This run uses the IHP SG13G2 PDK with a modified .lib file. The gates' delay, capacitance and power values were changed, so the results differ from those of the original IHP SG13G2. The other PDK files (.lef, .gds, wire RC) are unchanged.

[src/rtl/ring_phase_monitor.sv]
// ring_phase_monitor: checks that a one-hot ring word rotates left or holds, encodes the hot bit to a phase,
// counts revolutions and tracks HUNT/LOCKED/ERROR lock status. Define RPM_STALL_DET_EN for the stall detector.
`timescale 1ns/1ps
module ring_phase_monitor #(
  parameter int WIDTH       = 8,
  parameter int REV_W       = 8,
  parameter int ERR_LIMIT   = 3,
  parameter int STALL_LIMIT = 16
) (
  input  logic                     clk,
  input  logic                     reset,
  input  logic [WIDTH-1:0]         ring_in,
  input  logic                     sync_clr,
  output logic [$clog2(WIDTH)-1:0] phase,
  output logic                     phase_valid,
  output logic                     rev_tick,
  output logic [REV_W-1:0]         rev_count,
  output logic [1:0]               state,
  output logic                     err_sticky,
  output logic                     stall
);
  localparam int PW = $clog2(WIDTH);
  localparam int MW = $clog2(ERR_LIMIT + 1);
  localparam logic [MW-1:0] MISS_MAX = MW'(ERR_LIMIT);

  typedef enum logic [1:0] {HUNT = 2'b00, LOCKED = 2'b01, ERROR = 2'b10} state_t;

  if (WIDTH < 2 || ERR_LIMIT < 1 || STALL_LIMIT < 1) begin : g_param_check
    $error("ring_phase_monitor: illegal parameter value");
  end

  logic [WIDTH-1:0] s_cur, s_prev;
  logic [MW-1:0]    miss, nxt_miss;
  state_t           cur_state, nxt_state;
  logic [PW-1:0]    nxt_phase;
  logic [REV_W-1:0] nxt_rev;
  logic             nxt_valid, nxt_tick, nxt_err;
  logic             adv, hold, good, wrap;

  function automatic logic is_onehot(input logic [WIDTH-1:0] x);
    return (x != '0) && ((x & (x - WIDTH'(1))) == '0);
  endfunction

  function automatic logic [PW-1:0] hot_index(input logic [WIDTH-1:0] x);
    logic [PW-1:0] idx;
    idx = '0;
    for (int i = 0; i < WIDTH; i++)
      if (x[i]) idx = idx | PW'(i);
    return idx;
  endfunction

  assign adv   = (s_cur == {s_prev[WIDTH-2:0], s_prev[WIDTH-1]});
  assign hold  = (s_cur == s_prev);
  assign good  = is_onehot(s_cur) && is_onehot(s_prev) && (adv || hold);
  // Completed revolution: the top bit wrapped around into bit 0.
  assign wrap  = good && adv && s_prev[WIDTH-1] && s_cur[0];
  assign state = cur_state;

  // NOTE: every signal gets a default before the case so no path leaves it unassigned (no latches).
  always_comb begin
    nxt_state = cur_state;
    nxt_miss  = miss;
    nxt_phase = phase;
    nxt_valid = 1'b0;
    nxt_tick  = 1'b0;
    nxt_rev   = rev_count;
    nxt_err   = err_sticky;
    if (sync_clr) begin
      nxt_state = HUNT;
      nxt_miss  = '0;
      nxt_rev   = '0;
      nxt_err   = 1'b0;
    end else begin
      unique case (cur_state)
        HUNT: begin
          if (good) begin
            nxt_state = LOCKED;
            nxt_phase = hot_index(s_cur);
            nxt_valid = 1'b1;
          end
        end
        LOCKED: begin
          if (good) begin
            nxt_miss  = '0;
            nxt_phase = hot_index(s_cur);
            nxt_valid = 1'b1;
            if (wrap) begin
              nxt_tick = 1'b1;
              nxt_rev  = rev_count + REV_W'(1);
            end
          end else begin
            nxt_miss = miss + MW'(1);
            if (miss + MW'(1) == MISS_MAX) begin
              nxt_state = ERROR;
              nxt_err   = 1'b1;
            end
          end
        end
        ERROR:   ;
        default: nxt_state = HUNT;
      endcase
    end
  end

  // NOTE: sequential state uses non-blocking assignments so every register samples pre-edge values.
  always_ff @(posedge clk or negedge reset) begin
    if (!reset) begin
      s_cur       <= '0;
      s_prev      <= '0;
      miss        <= '0;
      cur_state   <= HUNT;
      phase       <= '0;
      phase_valid <= 1'b0;
      rev_tick    <= 1'b0;
      rev_count   <= '0;
      err_sticky  <= 1'b0;
    end else begin
      s_cur       <= ring_in;
      s_prev      <= s_cur;
      miss        <= nxt_miss;
      cur_state   <= nxt_state;
      phase       <= nxt_phase;
      phase_valid <= nxt_valid;
      rev_tick    <= nxt_tick;
      rev_count   <= nxt_rev;
      err_sticky  <= nxt_err;
    end
  end

`ifdef RPM_STALL_DET_EN
  localparam int SW = $clog2(STALL_LIMIT + 1);
  localparam logic [SW-1:0] STALL_MAX = SW'(STALL_LIMIT);
  logic [SW-1:0] stall_cnt;

  // Counts consecutive holds while LOCKED; any movement or state change restarts it.
  always_ff @(posedge clk or negedge reset) begin
    if (!reset)
      stall_cnt <= '0;
    else if (sync_clr || adv || (nxt_state != cur_state))
      stall_cnt <= '0;
    else if (cur_state == LOCKED && hold && stall_cnt != STALL_MAX)
      stall_cnt <= stall_cnt + SW'(1);
  end

  assign stall = (stall_cnt == STALL_MAX);
`else
  assign stall = 1'b0;
`endif

endmodule

[config.mk]
export PLATFORM = ihp-sg13g2
export DESIGN_NAME = ring_phase_monitor
export DESIGN_NICKNAME = d
export VERILOG_FILES = /design/src/rtl/ring_phase_monitor.sv
export SDC_FILE = /design/constraint.sdc
export NUM_CORES = 1
export LEC_CHECK = 0
export BUFFER_PORTS_ARGS = -buffer_cell sg13g2_buf_2
export CORE_ASPECT_RATIO = 0.9
export CORE_UTILIZATION = 50
export DETAILED_ROUTE_END_ITERATION = 7
export GPL_TIMING_DRIVEN = 0
export LIB_FILES = /design/modified/sg13g2_stdcell_typ_1p20V_25C.lib
export PLACE_DENSITY_LB_ADDON = 0.12
export SYNTH_ARGS = -nofsm -noshare
export SYNTH_HDL_FRONTEND = slang
export SYNTH_SLANG_ARGS = --single-unit
[constraint.sdc]
create_clock -name clk -period 1.4 [get_ports clk]
set_input_delay 0.28 -clock clk [delete_from_list [all_inputs] [get_ports clk]]
set_output_delay 0.28 -clock clk [all_outputs]
set_load 0.005 [all_outputs]
[ihp-sg13g2_excerpts/config.mk]
# From ihp-sg13g2/config.mk (excerpt)
# A value set with ?= is a default, which the design's own settings replace.
export DONT_USE_CELLS += \
sg13g2_lgcp_1 \
sg13g2_sighold \
sg13g2_slgcp_1 \
sg13g2_dfrbp_2
export CORE_MARGIN ?= 17.5
export PLACE_DENSITY ?= 0.65
export MIN_ROUTING_LAYER    ?= Metal2
export MAX_ROUTING_LAYER    ?= Metal5
[ihp-sg13g2_excerpts/tech.lef]
# From ihp-sg13g2/lef/sg13g2_tech.lef (excerpt)
LAYER Metal1
  TYPE ROUTING ;
  DIRECTION HORIZONTAL ;
  PITCH 0.42 ;
  WIDTH 0.16 ;
END Metal1
LAYER Metal2
  TYPE ROUTING ;
  DIRECTION VERTICAL ;
  PITCH 0.48 ;
  WIDTH 0.20 ;
END Metal2
LAYER Metal3
  TYPE ROUTING ;
  DIRECTION HORIZONTAL ;
  PITCH 0.42 ;
  WIDTH 0.20 ;
END Metal3
LAYER Metal4
  TYPE ROUTING ;
  DIRECTION VERTICAL ;
  PITCH 0.48 ;
  WIDTH 0.20 ;
END Metal4
LAYER Metal5
  TYPE ROUTING ;
  DIRECTION HORIZONTAL ;
  PITCH 0.42 ;
  WIDTH 0.20 ;
END Metal5
# From ihp-sg13g2/lef/sg13g2_stdcell.lef (excerpt)
SITE CoreSite
  CLASS CORE ;
  SIZE 0.48 BY 3.78 ;
END CoreSite
[ihp-sg13g2_excerpts/setRC.tcl]
# From ihp-sg13g2/setRC.tcl (excerpt)
# kohm/um and pF/um, for estimates until the routed wires are extracted.
set_layer_rc -layer Metal2 -resistance 2.53519E-03 -capacitance 1.69121E-04
set_layer_rc -layer Metal3 -resistance 1.54329E-03 -capacitance 1.82832E-04
set_layer_rc -layer Metal4 -resistance 6.31424E-04 -capacitance 1.66454E-04
set_layer_rc -layer Metal5 -resistance 6.84051E-04 -capacitance 8.57431E-05
set_wire_rc -signal -resistance 2.07259E-03 -capacitance 1.73072E-04
set_wire_rc -clock -resistance 2.48603E-03 -capacitance 1.44812E-04
[ihp-sg13g2_excerpts/modified/cells.lib]
/* modified .lib (not the original values) */
/* An excerpt, not the whole library; the values are the modified ones that the flow read. It holds,
   for a selection of cell families, the type with the most instances after synthesis (run 1). It
   also covers part of the worst setup path after layout (run 1). Delay tables are given for some
   arcs of that path, cut to the rows and columns near its slews and loads. Of an arc's conditions,
   only those that set its delay on the path are kept. The other tables are samples, cut to their
   first index points. Other cells, attributes and tables are omitted. */
/* /design/modified/sg13g2_stdcell_typ_1p20V_25C.lib (modified) */
library (sg13g2_stdcell_typ_1p20V_25C) {
  delay_model : table_lookup;
  capacitive_load_unit (1,pf);
  leakage_power_unit : "1pW";
  time_unit : "1ns";
  voltage_unit : "1V";
  nom_voltage : 1.2;
  power_lut_template (POWER_7x7ds1) {
    variable_1 : input_transition_time;
    variable_2 : total_output_net_capacitance;
  }
  lu_table_template (TIMING_DELAY_7x7ds1) {
    variable_1 : input_net_transition;
    variable_2 : total_output_net_capacitance;
  }
  power_lut_template (passive_POWER_7x1ds1) {
    variable_1 : input_transition_time;
  }
  cell (sg13g2_a22oi_1) {
    area : 10.8486;
    cell_leakage_power : 251.346;
    pin (Y) {
      direction : "output";
      function : "!((A1*A2)+(B1*B2))";
      max_capacitance : 0.3;
      timing () {
        related_pin : "A1";
        timing_sense : negative_unate;
        timing_type : combinational;
        cell_rise (TIMING_DELAY_7x7ds1) {
          index_1 ("0.0186, 0.0966, 0.174");
          index_2 ("0.001, 0.0234, 0.039");
          values ( \
            "0.0513715, 0.176272, 0.261954", \
            "0.0779266, 0.207913, 0.293949", \
            "0.093718, 0.23425, 0.321055" \
          );
        }
      }
    }
    pin (A1) {
      direction : "input";
      capacitance : 0.00384848;
      rise_capacitance : 0.00381991;
      fall_capacitance : 0.00387705;
    }
    pin (A2) {
      direction : "input";
      capacitance : 0.00383866;
      rise_capacitance : 0.00390235;
      fall_capacitance : 0.00377497;
    }
    pin (B1) {
      direction : "input";
      capacitance : 0.00376696;
      rise_capacitance : 0.00393706;
      fall_capacitance : 0.00359687;
    }
    pin (B2) {
      direction : "input";
      capacitance : 0.00373908;
      rise_capacitance : 0.0038177;
      fall_capacitance : 0.00366048;
    }
  }
  cell (sg13g2_and4_1) {
    area : 14.5152;
    cell_leakage_power : 235.459;
    pin (X) {
      direction : "output";
      function : "(A*B*C*D)";
      max_capacitance : 0.3;
      timing () {
        related_pin : "A";
        timing_sense : positive_unate;
        timing_type : combinational;
        cell_rise (TIMING_DELAY_7x7ds1) {
          index_1 ("0.0186, 0.0966");
          index_2 ("0.001, 0.0234");
          values ( \
            "0.135402, 0.234013", \
            "0.171193, 0.270621" \
          );
        }
      }
    }
    pin (A) {
      direction : "input";
      capacitance : 0.00246456;
      rise_capacitance : 0.00245066;
      fall_capacitance : 0.00247847;
    }
    pin (B) {
      direction : "input";
      capacitance : 0.00259562;
      rise_capacitance : 0.00263147;
      fall_capacitance : 0.00255976;
    }
    pin (C) {
      direction : "input";
      capacitance : 0.00259084;
      rise_capacitance : 0.00263637;
      fall_capacitance : 0.00254531;
    }
    pin (D) {
      direction : "input";
      capacitance : 0.00259912;
      rise_capacitance : 0.00265446;
      fall_capacitance : 0.00254376;
    }
  }
  cell (sg13g2_buf_2) {
    area : 9.072;
    cell_leakage_power : 294.103;
    pin (X) {
      direction : "output";
      function : "A";
      max_capacitance : 0.6;
    }
    pin (A) {
      direction : "input";
      capacitance : 0.00251449;
      rise_capacitance : 0.00255648;
      fall_capacitance : 0.0024725;
    }
  }
  cell (sg13g2_buf_4) {
    area : 14.5152;
    pin (X) {
      direction : "output";
      function : "A";
      max_capacitance : 1.2;
      timing () {
        related_pin : "A";
        timing_sense : positive_unate;
        timing_type : combinational;
        cell_rise (TIMING_DELAY_7x7ds1) {
          index_1 ("0.0186, 0.0966");
          index_2 ("0.001, 0.0936");
          values ( \
            "0.0814921, 0.168443", \
            "0.129446, 0.217757" \
          );
        }
      }
    }
    pin (A) {
      direction : "input";
      capacitance : 0.00355406;
      rise_capacitance : 0.00370483;
      fall_capacitance : 0.00340331;
    }
  }
  cell (sg13g2_dfrbpq_1) {
    area : 48.9888;
    cell_leakage_power : 617.724;
    pin (Q) {
      direction : "output";
      function : "IQ";
      max_capacitance : 0.3;
      timing () {
        related_pin : "CLK";
        timing_sense : non_unate;
        timing_type : rising_edge;
        cell_rise (TIMING_DELAY_7x7ds1) {
          index_1 ("0.0186, 0.0966");
          index_2 ("0.001, 0.0234");
          values ( \
            "0.114108, 0.161736", \
            "0.141535, 0.189582" \
          );
        }
      }
    }
    pin (CLK) {
      direction : "input";
      capacitance : 0.00351749;
      rise_capacitance : 0.00377107;
      fall_capacitance : 0.00322165;
      internal_power () {
        rise_power (passive_POWER_7x1ds1) {
          index_1 ("0.0186, 0.0966, 0.174");
          values ( \
            "0.00938978, 0.00906142, 0.00908386" \
          );
        }
      }
    }
    pin (D) {
      direction : "input";
      capacitance : 0.00180292;
      rise_capacitance : 0.0017901;
      fall_capacitance : 0.00181574;
    }
    pin (RESET_B) {
      direction : "input";
      capacitance : 0.00646006;
      rise_capacitance : 0.00647267;
      fall_capacitance : 0.00644954;
    }
    ff (IQ,IQN) {
      clear : "RESET_B'";
      clocked_on : "CLK";
      next_state : "D";
    }
  }
  cell (sg13g2_inv_1) {
    area : 5.4432;
    cell_leakage_power : 97.655;
    pin (Y) {
      direction : "output";
      function : "!(A)";
      max_capacitance : 0.3;
      timing () {
        related_pin : "A";
        timing_sense : negative_unate;
        timing_type : combinational;
        cell_rise (TIMING_DELAY_7x7ds1) {
          index_1 ("0.0186, 0.0966");
          index_2 ("0.001, 0.0234");
          values ( \
            "0.0168631, 0.0696155", \
            "0.0326634, 0.104451" \
          );
        }
      }
    }
    pin (A) {
      direction : "input";
      capacitance : 0.00301082;
      rise_capacitance : 0.00306516;
      fall_capacitance : 0.0029565;
    }
  }
  cell (sg13g2_mux2_1) {
    area : 18.144;
    cell_leakage_power : 438.483;
    pin (X) {
      direction : "output";
      function : "(!S*A0)+(S*A1)";
      max_capacitance : 0.3;
      timing () {
        related_pin : "S";
        timing_sense : negative_unate;
        timing_type : combinational;
        when : "(A0 * !A1)";
        cell_fall (TIMING_DELAY_7x7ds1) {
          index_1 ("0.0966, 0.174");
          index_2 ("0.001, 0.0234, 0.039");
          values ( \
            "0.149633, 0.207057, 0.238594", \
            "0.168141, 0.225463, 0.257129" \
          );
        }
      }
      internal_power () {
        related_pin : "S";
        rise_power (POWER_7x7ds1) {
          index_1 ("0.0186, 0.0966, 0.174");
          index_2 ("0.001, 0.0234, 0.039");
          values ( \
            "0.00907677, 0.00945737, 0.00948487", \
            "0.00898543, 0.00934673, 0.00940513", \
            "0.00895423, 0.00924473, 0.00930633" \
          );
        }
      }
    }
    pin (A0) {
      direction : "input";
      capacitance : 0.00278055;
      rise_capacitance : 0.00282301;
      fall_capacitance : 0.00273808;
    }
    pin (A1) {
      direction : "input";
      capacitance : 0.00288461;
      rise_capacitance : 0.0029269;
      fall_capacitance : 0.00284232;
    }
    pin (S) {
      direction : "input";
      capacitance : 0.00505031;
      rise_capacitance : 0.00509659;
      fall_capacitance : 0.00500403;
    }
  }
  cell (sg13g2_nand2_1) {
    area : 7.2576;
    cell_leakage_power : 90.9951;
    pin (Y) {
      direction : "output";
      function : "!(A*B)";
      max_capacitance : 0.3;
    }
    pin (A) {
      direction : "input";
      capacitance : 0.0040403;
      rise_capacitance : 0.0040987;
      fall_capacitance : 0.00398191;
    }
    pin (B) {
      direction : "input";
      capacitance : 0.00416937;
      rise_capacitance : 0.00433444;
      fall_capacitance : 0.00400428;
    }
  }
  cell (sg13g2_nand4_1) {
    area : 10.8864;
    pin (Y) {
      direction : "output";
      function : "!(A*B*C*D)";
      max_capacitance : 0.3;
      timing () {
        related_pin : "C";
        timing_sense : negative_unate;
        timing_type : combinational;
        cell_fall (TIMING_DELAY_7x7ds1) {
          index_1 ("0.0186, 0.0966");
          index_2 ("0.001, 0.0234");
          values ( \
            "0.0546409, 0.177409", \
            "0.0723396, 0.1981" \
          );
        }
      }
    }
    pin (A) {
      direction : "input";
      capacitance : 0.00401944;
      rise_capacitance : 0.00406346;
      fall_capacitance : 0.00397541;
    }
    pin (B) {
      direction : "input";
      capacitance : 0.00421448;
      rise_capacitance : 0.00434977;
      fall_capacitance : 0.00407917;
    }
    pin (C) {
      direction : "input";
      capacitance : 0.0042407;
      rise_capacitance : 0.00439379;
      fall_capacitance : 0.00408761;
    }
    pin (D) {
      direction : "input";
      capacitance : 0.00419908;
      rise_capacitance : 0.00436978;
      fall_capacitance : 0.00402839;
    }
  }
  cell (sg13g2_nor2_1) {
    area : 7.2576;
    cell_leakage_power : 121.898;
    pin (Y) {
      direction : "output";
      function : "!(A+B)";
      max_capacitance : 0.3;
    }
    pin (A) {
      direction : "input";
      capacitance : 0.00407451;
      rise_capacitance : 0.00403632;
      fall_capacitance : 0.0041127;
    }
    pin (B) {
      direction : "input";
      capacitance : 0.00391154;
      rise_capacitance : 0.00401031;
      fall_capacitance : 0.00381276;
    }
  }
  cell (sg13g2_nor3_1) {
    area : 9.072;
    pin (Y) {
      direction : "output";
      function : "!(A+B+C)";
      max_capacitance : 0.3;
      timing () {
        related_pin : "C";
        timing_sense : negative_unate;
        timing_type : combinational;
        cell_rise (TIMING_DELAY_7x7ds1) {
          index_1 ("0.0966, 0.174, 0.3294");
          index_2 ("0.001, 0.0234");
          values ( \
            "0.0759316, 0.271054", \
            "0.0915778, 0.299865", \
            "0.113458, 0.356688" \
          );
        }
      }
    }
    pin (A) {
      direction : "input";
      capacitance : 0.00403471;
      rise_capacitance : 0.00397997;
      fall_capacitance : 0.00408944;
    }
    pin (B) {
      direction : "input";
      capacitance : 0.00404983;
      rise_capacitance : 0.00403695;
      fall_capacitance : 0.00406272;
    }
    pin (C) {
      direction : "input";
      capacitance : 0.00388434;
      rise_capacitance : 0.00398808;
      fall_capacitance : 0.0037806;
    }
  }
  cell (sg13g2_o21ai_1) {
    area : 9.072;
    cell_leakage_power : 172.23;
    pin (Y) {
      direction : "output";
      function : "!((A1+A2)*B1)";
      max_capacitance : 0.3;
      timing () {
        related_pin : "A1";
        timing_sense : negative_unate;
        timing_type : combinational;
        cell_rise (TIMING_DELAY_7x7ds1) {
          index_1 ("0.0186, 0.0966");
          index_2 ("0.001, 0.0234");
          values ( \
            "0.0741941, 0.248226", \
            "0.105837, 0.284196" \
          );
        }
      }
    }
    pin (A1) {
      direction : "input";
      capacitance : 0.00313554;
      rise_capacitance : 0.00322169;
      fall_capacitance : 0.0030494;
    }
    pin (A2) {
      direction : "input";
      capacitance : 0.00310676;
      rise_capacitance : 0.00328061;
      fall_capacitance : 0.0029329;
    }
    pin (B1) {
      direction : "input";
      capacitance : 0.00298496;
      rise_capacitance : 0.00306865;
      fall_capacitance : 0.00290127;
    }
  }
  cell (sg13g2_or3_1) {
    area : 12.7008;
    cell_leakage_power : 134.115;
    pin (X) {
      direction : "output";
      function : "(A+B+C)";
      max_capacitance : 0.3;
      timing () {
        related_pin : "A";
        timing_sense : positive_unate;
        timing_type : combinational;
        cell_rise (TIMING_DELAY_7x7ds1) {
          index_1 ("0.0186, 0.0966, 0.174");
          index_2 ("0.001, 0.0234");
          values ( \
            "0.0819866, 0.16789", \
            "0.133911, 0.220316", \
            "0.169214, 0.257005" \
          );
        }
      }
    }
    pin (A) {
      direction : "input";
      capacitance : 0.00347627;
      rise_capacitance : 0.00349045;
      fall_capacitance : 0.0034621;
    }
    pin (B) {
      direction : "input";
      capacitance : 0.00338702;
      rise_capacitance : 0.00343627;
      fall_capacitance : 0.00333778;
    }
    pin (C) {
      direction : "input";
      capacitance : 0.00322013;
      rise_capacitance : 0.00334918;
      fall_capacitance : 0.00309109;
    }
  }
  cell (sg13g2_tielo) {
    area : 7.2576;
    cell_leakage_power : 59.5834;
    pin (L_LO) {
      direction : "output";
      function : "0";
    }
  }
  cell (sg13g2_xor2_1) {
    area : 14.5152;
    cell_leakage_power : 227.325;
    pin (X) {
      direction : "output";
      function : "(A^B)";
      max_capacitance : 0.3;
      timing () {
        related_pin : "A";
        timing_sense : non_unate;
        timing_type : combinational;
        cell_fall (TIMING_DELAY_7x7ds1) {
          index_1 ("0.0186, 0.0966, 0.174");
          index_2 ("0.001, 0.0234, 0.039");
          values ( \
            "0.0473493, 0.148682, 0.21726", \
            "0.0784358, 0.188706, 0.257734", \
            "0.0987912, 0.223276, 0.295122" \
          );
        }
      }
      internal_power () {
        related_pin : "B";
        rise_power (POWER_7x7ds1) {
          index_1 ("0.0186, 0.0966");
          index_2 ("0.001, 0.0234");
          values ( \
            "0.00690204, 0.00649535", \
            "0.00622517, 0.00617125" \
          );
        }
      }
    }
    pin (A) {
      direction : "input";
      capacitance : 0.00706668;
      rise_capacitance : 0.00715079;
      fall_capacitance : 0.00698256;
    }
    pin (B) {
      direction : "input";
      capacitance : 0.0063168;
      rise_capacitance : 0.00641663;
      fall_capacitance : 0.00621697;
    }
  }
}
# results with the modified .lib
Word-level counts from Yosys, hierarchy flattened

Cells that the tools add are included.
W data, S select, Z words.

Register bits after elaboration: 34
Input bits: 11
Output and inout port bits: 17
Word-level logic and storage cells: 99

Add/subtract/negate cells: 4
Equality and inequality tests: 12
Multiplexer cells: 48
Bitwise operators: 3
Reductions and logical operators: 23

Operator list:

| cell                  | number |
|---|---|
| $mux W3               | 19 |
| $mux W8               | 4 |
| $mux W2               | 11 |
| $and A8 B8 Y8         | 2 |
| $eq A8 B8 Y1          | 2 |
| $logic_not A8 Y1      | 2 |
| $reduce_bool A8 Y1    | 2 |
| $sub A8 B1 Y8 const B | 2 |
| $mux W1               | 12 |
| $reduce_bool A2 Y1    | 5 |
| $ne A3 B3 Y1 const B  | 3 |
| $add A8 B1 Y8 const B | 1 |
| $ne A2 B2 Y1 const B  | 4 |
| $reduce_and A4 Y1     | 2 |
| $logic_and A1 B1 Y1   | 7 |
| $pmux W2 S3           | 1 |
| $pmux W3 S2           | 1 |
| $reduce_and A3 Y1     | 2 |
| $eq A2 B2 Y1 const B  | 2 |
| $add A2 B1 Y2 const B | 1 |
| $eq A2 B1 Y1 const B  | 1 |
| $logic_not A2 Y1      | 1 |
| $reduce_or A2 Y1      | 1 |
| $logic_or A1 B1 Y1    | 1 |
| $not A1 Y1            | 1 |

Longest topological paths before layout

Gate-level depths: netlist (run 1).

Depth after elaboration: 20
Gate-level depth with buffers: 6
Depth with buffers taken out: 5

Least setup slack after synthesis (run 1)

No wires, ideal clock.

Path type: register to register
Start point: reg s_cur[1]
End point: reg phase[0]
Setup time: 0.085 ns
Arrival: 1.263 ns
Data required time: 1.315 ns
Path slack: 0.051 ns
Cell stages (with the launch flop): 7
Path buffers: 1
Period minus slack after synthesis: 1.349 ns
Path through: dfrbpq_1 -> buf_16 -> nor4_2 -> a21o_2 -> nand4_1 -> or4_2 -> mux2_1

Longest elaborated chain between the ends: 15
Elaborated cells on any way between the ends: 38
Classes of those cells: 1 x add/sub; 4 x eq/ne; 25 x mux; 1 x bitwise; 7 x reduce/logical

RTL lines:

| item                     | line | RTL |
|---|---|---|
| start: declaration       | 32   | `logic [WIDTH-1:0] s_cur, s_prev;` |
| start signal: assignment | 118  | `s_cur <= ring_in;` |
| $mux W1                  | 48   | `if (x[i]) idx = idx \| PW'(i);` |
| $mux W3                  | -    |  |
| $mux W3                  | 74   | `unique case (cur_state)` |
| $mux W3                  | -    |  |
| $mux W2                  | 48   |  |
| $mux W3                  | 76   | `if (good) begin` |
| $mux W3                  | 74   |  |
| $mux W3                  | 68   | `if (sync_clr) begin` |
| $mux W2                  | 48   |  |
| $mux W3 (4 in series)    | 48   |  |
| $mux W3                  | 76   |  |
| $pmux W3 S2              | 74   |  |
| end signal: assignment   | 122  | `phase <= nxt_phase;` |
| end: declaration         | 14   | `output logic [$clog2(WIDTH)-1:0] phase,` |

Parallel ways exist; a longest one is shown, timed or not. The select of a mux whose other input is x is not followed.
A chain may end at the register's enable or synchronous reset.

Final worst setup path (run 1)

Start point: reg s_cur[3]
End point: reg rev_count[0]

Longest elaborated chain between the ends: 11
Elaborated cells on any way between the ends: 16
Classes of those cells: 1 x add/sub; 2 x eq/ne; 1 x bitwise; 12 x reduce/logical

RTL lines:

| item                              | line | RTL |
|---|---|---|
| $sub A8 B1 Y8                     | 41   | `return (x != '0) && ((x & (x - WIDTH'(1))) == '0);` |
| $and A8 B8 Y8                     | 41   |  |
| $logic_not A8 Y1                  | 41   |  |
| $logic_and A1 B1 Y1               | 41   |  |
| $logic_and A1 B1 Y1 (2 in series) | 54   | `assign good = is_onehot(s_cur) && is_onehot(s_prev) && (adv \|\| hold);` |
| $logic_and A1 B1 Y1 (3 in series) | 56   | `assign wrap = good && adv && s_prev[WIDTH-1] && s_cur[0];` |
| $reduce_bool A2 Y1 (no line)      | -    |  |
| $reduce_and A3 Y1 (no line) *     | -    |  |
| end signal: assignment            | 125  | `rev_count <= nxt_rev;` |
| end: declaration                  | 17   | `output logic [REV_W-1:0] rev_count,` |

Mark *: on every way between the ends. The rest lies on a longest branch, timed or not.

Use of the excerpt's cells after synthesis (run 1)

Instances and area:

| library cell                  | number | area (sq um) |
|---|---|---|
| dfrbpq_1                      | 34     | 1665.6 |
| xor2_1                        | 16     | 232.2 |
| o21ai_1                       | 11     | 99.8 |
| nor2_1                        | 10     | 72.6 |
| mux2_1                        | 9      | 163.3 |
| nor3_1                        | 8      | 72.6 |
| nand2_1                       | 8      | 58.1 |
| or3_1                         | 7      | 88.9 |
| a22oi_1                       | 7      | 75.9 |
| buf_2                         | 6      | 54.4 |
| inv_1                         | 5      | 27.2 |
| and4_1                        | 4      | 58.1 |
| nand4_1                       | 4      | 43.5 |
| buf_4                         | 2      | 29.0 |
| tielo                         | 1      | 7.3 |
| types not in the excerpt (17) | 59     | 722.1 |
| all cells                     | 191    | 3470.7 |

Cell delays on the worst setup path of the routed design (run 1)

Loads are pin plus wire capacitance. Wire resistance can move a delay away from a plain table lookup.

Path type: register to register
Launch clock arrival: 0.2582 ns

Arcs:

| library cell | timing arc | edge in and out | wire delay to the input (ns) | input slew (ns) | fanout | load capacitance (pF) | cell delay (ns) |
|---|---|---|---|---|---|---|---|
| dfrbpq_1     | CLK -> Q   | rise -> rise    | 0.0000                       | 0.0480          | 2      | 0.0068                | 0.1368 |
| buf_4        | A -> X     | rise -> rise    | 0.0000                       | 0.0277          | 7      | 0.0435                | 0.1267 |
| xor2_1       | A -> X     | rise -> fall    | 0.0005                       | 0.0670          | 1      | 0.0120                | 0.1192 |
| nor4_2       | C -> Y     | fall -> rise    | 0.0002                       | 0.0982          | 4      | 0.0242                | 0.2428 |
| buf_1        | A -> X     | rise -> rise    | 0.0006                       | 0.2423          | 1      | 0.0064                | 0.1529 |
| nand4_1      | C -> Y     | rise -> fall    | 0.0001                       | 0.0489          | 4      | 0.0224                | 0.1799 |
| nor3_1       | C -> Y     | fall -> rise    | 0.0006                       | 0.1896          | 1      | 0.0071                | 0.1516 |
| mux2_1       | S -> X     | rise -> fall    | 0.0001                       | 0.1376          | 1      | 0.0021                | 0.1624 |

Arrival: 1.5325 ns
Data required time: 1.5865 ns
Path slack: 0.0540 ns

# results with the modified .lib
==> metrics.md, run 1 <==
| Metric | Value |
|---|---|
| Final Max Slew Viols | `0` |
| Gr ovfl total | `0` |
| Antenna Cells | `0` |
| Worst path cell trace | `buf_4 > xor2_1 > nor4_2 > buf_1 > nand4_1 > nor3_1 > mux2_1` |
| Crit Path Class | `flop to flop` |
| Die Span X | `123 um` |
| Layout net count | `263` |
| Largest net degree at the start of global routing | `9` |
| Critical path arrival | `1.53 ns` |
| DR WL Metal3 | `2760 um` |
| Initial DRT Pass Iterations | `4` |
| Std-Cell Rows | `20` |
| CTS tree | `done` |
| Io pins | `28` |
| Worst r2r src | `s_cur[3]$_DFF_PN0_` |
| # Taps | `0` |
| RSZ-0062 raised after global routing | `true` |
| Max-cap check violation count | `0` |
| Minimum clock period | `1.35 ns` |
| Relative slew slack | `87.6%` |
| Vias per cell | `6.38` |
| CORE AREA | `6600 um2` |
| Drt total wl | `6000 um` |
| DRC | `0` |
| Pleak | `0.208 uW` |
| Status | `complete, no violations` |
| Clock skew | `0.00783 ns` |
| Worst Setup End Kind | `flop` |
| Routed len/inst | `23.4 um` |
| Die Ht | `114 um` |
| Syn avg cell area | `18.2 um2` |
| CP delay by family, top | `simple AND/OR/NAND/NOR gates` |
| Reg2Reg Depth | `7` |
| TNS Setup | `0 ns` |
| Worst path slowest cell | `nor4_2` |
| Yosys cell types | `32` |
| Synthesized Nets | `202` |
| Total track usage | `6.47%` |
| Root buffer cell | `buf_4` |
| Hold Crit Depth | `1` |
| Data required, critical path | `1.59 ns` |
| Fillcell total | `334` |
| CTS Buf Count | `9` |
| Max incr delay on CP | `0.24 ns` |
| Metal4 routed WL | `290 um` |
| Fmax | `743 MHz` |
| P per Cell Area | `426 nW/um2` |
| Crit share post-route | `96.1%` |
| Worst hold path class | `input port to flop` |
| Post-synthesis sequential area ratio | `48.0%` |
| Critical R2R Capture | `rev_count[0]$_DFFE_PN0P_` |
| Final hold vios | `0` |
| Post-Synthesis Cells | `191` |
| Mapped cell area | `3470 um2` |
| Synth warn | `1` |
| WHS | `0.0994 ns` |
| Final HPWL DP | `4370 um` |
| TritonCTS Sinks | `34` |
| Max-fanout violation count | `0` |
| Hold Path Sink | `s_cur[2]$_DFF_PN0_` |
| Later-pin clock latency in the skew report | `0.26 ns` |
| FF+latch count, synth | `34` |
| H-Tree Level Count | `3` |
| Clock Pin Slew Worst Setup and Hold Paths | `0.05 ns` |
| VDD IR max | `0.00415 V` |
| Count of input and output buffers | `26` |
| Initial antenna violation count | `0` |
| Top sig layer | `Metal4` |
| Endpoints failing setup | `0` |
| Worst setup SP type | `flop` |
| Post-DRT Antenna Nets | `0` |
| Drt initial violations | `110` |
| Gp weighted congestion | `0.479` |
| Vias in the first global route | `1,664` |
| Routed length on Metal2 | `2950 um` |
| Via count | `1,633` |
| Hold Crit Start | `ring_in[2]` |
| Longest Clk Path Bufs | `2` |
| Die ar. | `14,000 um2` |
| Area grow syn2layout | `17.8%` |
| Critical path buffers and inverters | `2` |
| Share of layout cells above drive strength 1 | `24.6%` |
| First-pass GRT wire length | `10,000 um` |
| CP max FO | `7` |
| Initial Util | `52.6%` |
| Worst slew pin tran | `0.312 ns` |
| R2R setup slack | `0.05 ns` |
[placed cells by master (no fill, tap or decap), types with 5 or more instances in the layout]
cell and n:
buf_2 31, dfrbpq_1 30, buf_1 29, buf_4 18, xor2_1 16, o21ai_1 11, nor2_1 10, mux2_1 9
nor4_1 8, nand2_1 8, nor2b_1 8, or3_1 7, a22oi_1 7, nor3_1 7, nand2b_1 7, inv_1 5
[power by group]
part | switching (uW) | internal [uW]
registers | 18.1 | 1120
clock network | 267 | 206
logic | 83.7 | 45.9
total | 369 | 1370
[final cells by class]
| cell class | instances | area, um2 | share of cell area [%] |
|---|---|---|---|
| flip-flops and latches | 34 | 1670 | 40.9 |
| clock buffers | 15 | 218 | 5.32 |
| inverters | 5 | 27.2 | 0.665 |
| tie cells | 1 | 7.26 | 0.177 |
| multi-input cells | 136 | 1560 | 38.2 |
| plain buffers | 12 | 165 | 4.04 |
| repair buffers | 53 | 439 | 10.7 |
[worst max path at each step]
stage	depth (start not counted)	start	to
final	7	s_cur[3]$_DFF_PN0_	rev_count[0]$_DFFE_PN0P_
after global routing	7	s_cur[4]$_DFF_PN0_	phase[0]$_DFFE_PN0P_
after CTS	6	s_cur[6]$_DFF_PN0_	phase[2]$_DFFE_PN0P_
after detailed placement	6	s_cur[6]$_DFF_PN0_	phase[2]$_DFFE_PN0P_
after global placement	6	s_cur[6]$_DFF_PN0_	phase[1]$_DFFE_PN0P_
after floorplan	6	s_cur[1]$_DFF_PN0_	phase[0]$_DFFE_PN0P_
[state kept, by name (all words and copies together), names as in the netlist]
name / flops
rev_count: 8
s_cur: 8
s_prev: 8
phase: 3
miss: 2
state: 2
err_sticky: 1
phase_valid: 1
rev_tick: 1
[what timing repair did]
| item | 4_1_cts | 5_1_grt |
|---|---|---|
| pin swaps | 4 | 9 |
| hold buffers | 0 | 0 |
| setup buffers | 7 | 13 |
| gates resized for setup | 0 | 7 |
| endpoints found under the setup margin | 11 | 10 |
[cell usage after synthesis]
master / number / share of area, %
a21o_1: 2 / 0.73
a21o_2: 1 / 0.42
a21oi_1: 4 / 1.0
a221oi_1: 1 / 0.42
a22oi_1: 7 / 2.2
and2_1: 3 / 0.78
and4_1: 4 / 1.7
buf_1: 3 / 0.63
buf_16: 1 / 1.3
buf_2: 6 / 1.6
buf_4: 2 / 0.84
buf_8: 3 / 2.0
dfrbpq_1: 34 / 48
inv_1: 5 / 0.78
mux2_1: 9 / 4.7
nand2_1: 8 / 1.7
nand2b_1: 7 / 1.8
nand3_1: 4 / 1.0
nand3b_1: 3 / 1.1
nand4_1: 4 / 1.3
nor2_1: 10 / 2.1
nor2b_1: 9 / 2.4
nor3_1: 8 / 2.1
nor4_1: 8 / 2.5
nor4_2: 4 / 2.5
o21ai_1: 11 / 2.9
or2_1: 3 / 0.78
or3_1: 7 / 2.6
or4_1: 2 / 0.84
or4_2: 1 / 0.47
tielo: 1 / 0.21
xor2_1: 16 / 6.7
[stage by stage]
| stage | std cells | util, % | instance area (um2) | power (uW) | worst slack [ns] |
|---|---|---|---|---|---|
| 2_1_floorplan | 191 | - | 3470 | 1230 | 0.0512 |
| 3_3_place_gp | 217 | 56.1 | 3710 | 1270 | -0.0688 |
| 3_5_place_dp | 224 | 56.9 | 3760 | 1280 | -0.0898 |
| 4_1_cts | 246 | 61.1 | 4030 | 1750 | 0.00733 |
| 5_1_grt | 256 | 61.9 | 4090 | 1820 | -0.0142 |
| 6_report | 256 | 61.9 | 4090 | 1740 | 0.0540 |
[layer usage]
metal | up-vias | GRT usage (%)
Metal1 | 829 | -
Metal4 | 0 | 0.177
Metal5 | - | 0
Metal2 | 753 | 17.0
Metal3 | 51 | 9.86
[cell families (layout without fill, tap and decap cells)]
logic type	Yosys count	in the layout	synth area share, %
buf+inv	20	85	7.16
xor+xnor	16	16	6.69
compound gates	26	26	7.68
mux	9	9	4.71
simple gates	85	85	25.6
flops	34	34	48.0
other cells	1	1	0.209
Power figures use the tool's default switching activity.
==> run 2, diff against run 1 <==
- ABC_AREA: default -> 1
- RECOVER_POWER: default -> 100
# results with the modified .lib
==> run 2 against run 1 <==
Net effect:
- design area down 2.8%
- clock skew down 0.0018 ns
- first-iteration DRC count up 14%
- highest routed layer unchanged
==> metrics.md, run 2 <==
| Metric | Value |
|---|---|
| FF+latch count, synth | `34 (unchanged)` |
| TNS Setup | `0 ns (unchanged)` |
| Pleak | `0.201 uW (-3.4%)` |
| TritonCTS Sinks | `34 (unchanged)` |
| Count of input and output buffers | `26 (unchanged)` |
| Post-synthesis sequential area ratio | `47.9% (-0.10 points)` |
| Largest regs | `rev_count: 8 flops, s_cur: 8 flops, s_prev: 8 flops` |
| Post-DRT Antenna Nets | `0 (unchanged)` |
| Relative slew slack | `87.4% (-0.18 points)` |
| VDD IR max | `0.00580 V (+40%)` |
| Worst slew pin tran | `0.316 ns (+0.00448 ns)` |
| H-Tree Level Count | `3 (unchanged)` |
| Drt initial violations | `125 (+14%)` |
| CTS Buf Count | `9 (unchanged)` |
| Worst hold path class | `input port to flop` |
| Max-cap check violation count | `0 (unchanged)` |
| Multi-input logic area | `1450 um2 (-7.0%)` |
| Vias in the first global route | `1,735 (+4.3%)` |
| Routed length on Metal2 | `3030 um (+3.0%)` |
| Top post-synthesis cells by area | `dfrbpq_1 (48%), nand2_1 (22%), nand3_1 (5.5%)` |
| Initial antenna violation count | `0 (unchanged)` |
| Later-pin clock latency in the skew report | `0.27 ns (about the same)` |
| Worst Setup End Kind | `flop` |
| Final std cells w/o fill | `311 (+21%)` |
| Die Ht | `114 um (about the same)` |
| DRC | `0 (unchanged)` |
| Hold Crit Depth | `1 (unchanged)` |
| P per Cell Area | `447 nW/um2 (+5.1%)` |
| Layout net count | `318 (+21%)` |
| Largest net degree at the start of global routing | `9 (unchanged)` |
| Area share of the largest cell type after synthesis | `47.9% (-0.10 points)` |
| DR WL Metal3 | `2880 um (+4.3%)` |
| Syn avg cell area | `13.3 um2 (-27%)` |
| Worst r2r src | `s_cur[2]$_DFF_PN0_` |
| Critical R2R Capture | `rev_count[4]$_DFFE_PN0P_` |
| Critical path arrival | `1.47 ns (-0.06 ns)` |
| Cell count after placement | `295 (+32%)` |
| Vias per cell | `5.36 (-16%)` |
| Synthesized Nets | `272 (+35%)` |
| # Taps | `0 (unchanged)` |
| Register area | `1670 um2 (+0.11%)` |
| Fin util | `60.2% (-1.7 points)` |
| Worst setup SP type | `flop` |
| First-pass GRT wire length | `9780 um (-2.4%)` |
| Metal4 routed WL | `49 um (-83%)` |
| Endpoints failing setup | `0 (unchanged)` |
| Area grow syn2layout | `14.3%` |
| Initial DRT Pass Iterations | `4 (unchanged)` |
| Status | `complete, no violations` |
| R2R setup slack | `0.10 ns (+0.05 ns)` |
| Crit Path Class | `flop to flop` |
| Post-synth top flop | `dfrbpq_1` |
| Final hold vios | `0 (unchanged)` |
| Std-Cell Rows | `20 (unchanged)` |
| Die Span X | `123 um (about the same)` |
| Post-synth top area cell | `dfrbpq_1` |
| Drt total wl | `5960 um (-0.60%)` |
| Post-Synthesis Cells | `261 (+37%)` |
| Routed len/inst | `19.2 um (-18%)` |
| Io pins | `28 (unchanged)` |
| Antenna Cells | `0 (unchanged)` |
| Yosys cell types | `18 (-44%)` |
| Post-layout instance area | `3980 um2 (-2.8%)` |
| Die ar. | `14,000 um2 (+0.15%)` |
| Via count | `1,666 (+2.0%)` |
| Gr ovfl total | `0 (unchanged)` |
| Initial Util | `52.7% (+0.11 points)` |
| Minimum clock period | `1.30 ns (-0.0500 ns)` |
| Clock skew | `0.00607 ns (-0.00175 ns)` |
| Max-fanout violation count | `0 (unchanged)` |
| Fin worst setup slack | `0.104 ns (+0.0500 ns)` |
| CORE AREA | `6600 um2 (unchanged)` |
| Total track usage | `6.39% (-0.073 points)` |
| Final Max Slew Viols | `0 (unchanged)` |
| RSZ-0062 raised after global routing | `false` |
| Gp weighted congestion | `0.483 (+0.79%)` |
| Hold Crit Start | `ring_in[1]` |
| Root buffer cell | `buf_4` |
| Most instantiated library cell after synthesis | `nand2_1` |
| Mapped cell area | `3480 um2 (+0.21%)` |
| Share of layout cells above drive strength 1 | `17.7% (-6.9 points)` |
| Fillcell total | `375 (+12%)` |
| Synth warn | `1 (unchanged)` |
| Most frequent cells in the layout | `nand2_1 (107), inv_1 (32), dfrbpq_1 (29)` |
| Synth cell count leaders | `nand2_1 (107), dfrbpq_1 (34), inv_1 (32), nand3_1 (21), o21ai_1 (15)` |
| DP Worst Slack | `0.0386 ns (+0.128 ns)` |
| CTS tree | `done` |
| Reg2Reg Depth | `15 (+8)` |
| Clock Pin Slew Worst Setup and Hold Paths | `0.05 ns (about the same)` |
| DP Area | `3770 um2 (+0.39%)` |
| Longest Clk Path Bufs | `2 (unchanged)` |
| Crit share post-route | `92.6% (-3.6 points)` |
| Final HPWL DP | `4510 um (+3.2%)` |
| Data required, critical path | `1.57 ns (-0.02 ns)` |
| Fmax | `772 MHz (+3.9%)` |
| CP max FO | `8 (+1)` |
| Most common cell after layout, fill and taps aside | `nand2_1` |
| Hold Path Sink | `s_cur[1]$_DFF_PN0_` |
-- run 2: timing repair --
item                                    4_1_cts  5_1_grt
setup buffers                                 0        1
hold buffers                                  0        0
endpoints found under the setup margin        0        5
gates resized for setup                       0        6
-- run 2: worst max path at each step --
| stage | slack, ns | end | depth (start not counted) | from |
|---|---|---|---|---|
| global placement | 0.24 | rev_count[4]$_DFFE_PN0P_ | 15 | s_cur[7]$_DFF_PN0_ |
| floorplan | 0.41 | rev_count[1]$_DFFE_PN0P_ | 16 | s_cur[1]$_DFF_PN0_ |
| CTS | 0.01 | rev_count[4]$_DFFE_PN0P_ | 15 | s_cur[1]$_DFF_PN0_ |
| detailed placement | 0.04 | rev_count[3]$_DFFE_PN0P_ | 16 | s_cur[7]$_DFF_PN0_ |
| global route | 0.002 | rev_count[4]$_DFFE_PN0P_ | 15 | s_cur[2]$_DFF_PN0_ |
| finish | 0.10 | rev_count[4]$_DFFE_PN0P_ | 15 | s_cur[2]$_DFF_PN0_ |
-- run 2: metal layers --
| metal | part of all wire, % | GRT usage, % |
|---|---|---|
| Metal4 | 0.82 | 0 |
| Metal5 | 0 | 0 |
| Metal2 | 51 | 15.9 |
| Metal3 | 48 | 10.5 |
-- run 2: where the power goes --
part | switching [uW] | internal [uW] | total (uW)
clock network | 278 | 206 | 484
logic | 95.0 | 37.8 | 133
registers | 31.9 | 1130 | 1160
total | 405 | 1370 | 1780
-- run 2: worst max-delay path, cell delays in order (launching register included) --
cell and delay [ns]:
dfrbpq_1 0.18, inv_4 0.05, nand2_2 0.05, nor2_2 0.09, nand2_1 0.05, nand2_1 0.03
nand3_1 0.10, nor2_2 0.09, nand2_2 0.08, inv_4 0.03, nand2_2 0.03, nand2_2 0.05
inv_4 0.04, buf_16 0.08, buf_2 0.13, o21ai_1 0.12
-- run 2: cell families after synthesis --
logic type / after synthesis / synth area share (%)
flip-flops: 34 / 47.9
buffers and inverters: 48 / 10.2
XOR/XNOR: 3 / 1.25
other: 1 / 0.209
AO/OA/AOI/OAI: 15 / 3.91
AND/OR/NAND/NOR: 160 / 36.6
-- run 2: metrics by stage --
step	power, uW	hold slack, ns
after floorplan	1250	0.168
after global placement	1300	0.188
after detailed placement	1310	0.187
after CTS	1790	0.0793
after global routing	1860	0.0589
final	1780	0.0930
-- run 2: area by class of cell --
type                            count  share of cell area (%)
Multi-Input combinational cell    178                    36.5
Tie cell                            1                   0.182
Inverter                           45                    7.39
Sequential cell                    34                    42.1
Buffer                              3                    1.51
Clock buffer                       15                    5.47
Timing Repair Buffer               35                    6.84
==> run 3, diff against run 2 <==
- ABC_AREA: 1 -> default
# results with the modified .lib
==> run 3 against run 2 <==
Net effect:
- register-to-register slack worse by 0.08 ns
- critical path type unchanged
- non-clock buffer count up 27
- combinational power about the same
- sequential share of layout area down 1.2 points
==> metrics.md, run 3 (same netlist as run 1, synthesis figures left out) <==
| Metric | Value |
|---|---|
| Status | `complete, no violations` |
| VDD IR max | `0.00415 V (-29%)` |
| Initial antenna violation count | `0 (unchanged)` |
| Fmax | `729 MHz (-5.5%)` |
| Share of layout cells above drive strength 1 | `24.2% (+6.5 points)` |
| DRC | `0 (unchanged)` |
| Most frequent cells in the layout | `buf_2 (30), buf_1 (30), dfrbpq_1 (30)` |
| DP Worst Slack | `-0.0898 ns (-0.128 ns)` |
| Worst setup SP type | `flop` |
| Switching fraction of total power | `21.2% (-1.6 points)` |
| TritonCTS Sinks | `34 (unchanged)` |
| Io pins | `28 (unchanged)` |
| Total track usage | `6.47% (+0.073 points)` |
| Data required, critical path | `1.59 ns (+0.02 ns)` |
| Via count | `1,631 (-2.1%)` |
| Post-DRT Antenna Nets | `0 (unchanged)` |
| Worst slew pin tran | `0.312 ns (-0.00448 ns)` |
| Tot Pwr | `1740 uW (-2.2%)` |
| Gp weighted congestion | `0.479 (-0.79%)` |
| Final std cells w/o fill | `256 (-18%)` |
| Clock Pin Slew Worst Setup and Hold Paths | `0.05 ns (about the same)` |
| Sw power | `369 uW (-8.8%)` |
| Clock skew | `0.00783 ns (+0.00175 ns)` |
| Area grow syn2layout | `17.8%` |
| First-pass GRT wire length | `10,000 um (+2.4%)` |
| Part of the power in registers | `65.4% (about the same)` |
| Worst Setup End Kind | `flop` |
| # Taps | `0 (unchanged)` |
| Die ar. | `14,000 um2 (-0.15%)` |
| Worst hold path class | `input port to flop` |
| CP delay by family, top | `simple AND/OR/NAND/NOR gates` |
| Max incr delay on CP | `0.25 ns (+0.07 ns)` |
| Antenna Cells | `0 (unchanged)` |
| Std-Cell Rows | `20 (unchanged)` |
| CORE AREA | `6600 um2 (unchanged)` |
| Critical path arrival | `1.56 ns (+0.09 ns)` |
| Fin worst setup slack | `0.0281 ns (-0.0759 ns)` |
| Crit share post-route | `98.0% (+5.4 points)` |
| Vias in the first global route | `1,664 (-4.1%)` |
| Pleak | `0.208 uW (+3.5%)` |
| Final HPWL DP | `4370 um (-3.1%)` |
| Cell count after placement | `224 (-24%)` |
| Initial Util | `52.6% (-0.11 points)` |
| Internal power | `1370 uW (-0.18%)` |
| H-Tree Level Count | `3 (unchanged)` |
| Critical path buffers and inverters | `2 (-3)` |
| Crit Path Class | `flop to flop` |
| Layout net count | `263 (-17%)` |
| Largest net degree at the start of global routing | `9 (unchanged)` |
| Clock power frac | `27.2% (about the same)` |
| Hold-fix buffers, CTS | `0 (unchanged)` |
| P per Cell Area | `426 nW/um2 (-4.8%)` |
| Largest regs | `rev_count: 8 flops, s_cur: 8 flops, s_prev: 8 flops` |
| RSZ-0062 raised after global routing | `true` |
| Gate power share | `7.4% (about the same)` |
| Max-fanout violation count | `0 (unchanged)` |
| Worst path cell trace | `buf_4 > xor2_1 > nor4_2 > buf_1 > nand4_1 > nor3_1 > mux2_1` |
| Gr ovfl total | `0 (unchanged)` |
| Endpoints failing setup | `0 (unchanged)` |
| Die Span X | `123 um (about the same)` |
| Vias per cell | `6.37 (+19%)` |
| Count of input and output buffers | `26 (unchanged)` |
| Longest Clk Path Bufs | `2 (unchanged)` |
| Initial DRT Pass Iterations | `4 (unchanged)` |
| CTS Buf Count | `9 (unchanged)` |
| Root buffer cell | `buf_4` |
| Worst path slowest cell | `nor4_2` |
| Max-cap check violation count | `0 (unchanged)` |
| Die Ht | `114 um (about the same)` |
| Later-pin clock latency in the skew report | `0.26 ns (about the same)` |
| Minimum clock period | `1.37 ns (+0.0759 ns)` |
| CTS tree | `done` |
| Final hold vios | `0 (unchanged)` |
| Drt total wl | `6020 um (+0.97%)` |
| Routed len/inst | `23.5 um (+23%)` |
| WHS | `0.0997 ns (+0.00670 ns)` |
| Relative slew slack | `87.6% (+0.18 points)` |
| Final Max Slew Viols | `0 (unchanged)` |
| Drt initial violations | `118 (-5.6%)` |
| Fin util | `61.9% (+1.7 points)` |
| CP max FO | `7 (-1)` |
## run 3: power by group through the flow
| stage | Clock, uW | Sequential [uW] | Combinational, uW |
|---|---|---|---|
| detailed placement | 0 | 1140 | 133 |
| floorplan | 0 | 1140 | 92.1 |
| CTS | 490 | 1130 | 134 |
| global route | 535 | 1140 | 143 |
| global placement | 0 | 1140 | 126 |
| finish | 473 | 1140 | 130 |
## run 3: area by class of cell
class                   instances  area, um2
multi-input cells             136       1560
plain buffers                  12        165
tie cells                       1       7.26
inverters                       5       27.2
flip-flops and latches         34       1670
repair buffers                 53        437
fillers                       335       2520
clock buffers                  15        218
## run 3: per-layer routing
metal	vias up	track usage (%)	routed length, um	part of all wire [%]
Metal5	-	0	0	0
Metal2	754	17.0	2960	49
Metal1	829	-	-	-
Metal3	48	9.86	2770	46
Metal4	0	0.177	292	4.9
## run 3: final timing paths
| check | slack [ns] | cells after the start | end | from |
|---|---|---|---|---|
| max in group asynchronous | 0.60 | 3 | s_cur[7]$_DFF_PN0_ | reset |
| min reg2reg | 0.15 | 0 | s_prev[7]$_DFF_PN0_ | s_cur[7]$_DFF_PN0_ |
| min in group asynchronous | 0.43 | 2 | s_prev[1]$_DFF_PN0_ | reset |
| min | 0.1 | 1 | s_cur[2]$_DFF_PN0_ | ring_in[2] |
| max | 0.03 | 7 | rev_count[0]$_DFFE_PN0P_ | s_cur[3]$_DFF_PN0_ |
| max reg2reg | 0.03 | 7 | rev_count[0]$_DFFE_PN0P_ | s_cur[3]$_DFF_PN0_ |
## run 3: timing repair
| action | in CTS | in global routing |
|---|---|---|
| setup buffers | 7 | 13 |
| pin swaps | 4 | 9 |
| endpoints found under the setup margin | 11 | 10 |
| resized for setup | 0 | 7 |
## run 3: worst reg2reg max path: cells and delay by family (launching register included)
family	cells	stage delay, ns
xor gates and xnor gates	1	0.12
and+or+nand+nor	3	0.59
buffers and inverters	2	0.29
muxes	1	0.16
DFF	1	0.14
## run 3: through the flow
step,area [um2],TNS [ns]
floorplan,3470,0
global placement,3710,-0.250
detailed placement,3760,-0.537
CTS,4030,0
global route,4090,-0.0470
finish,4090,0
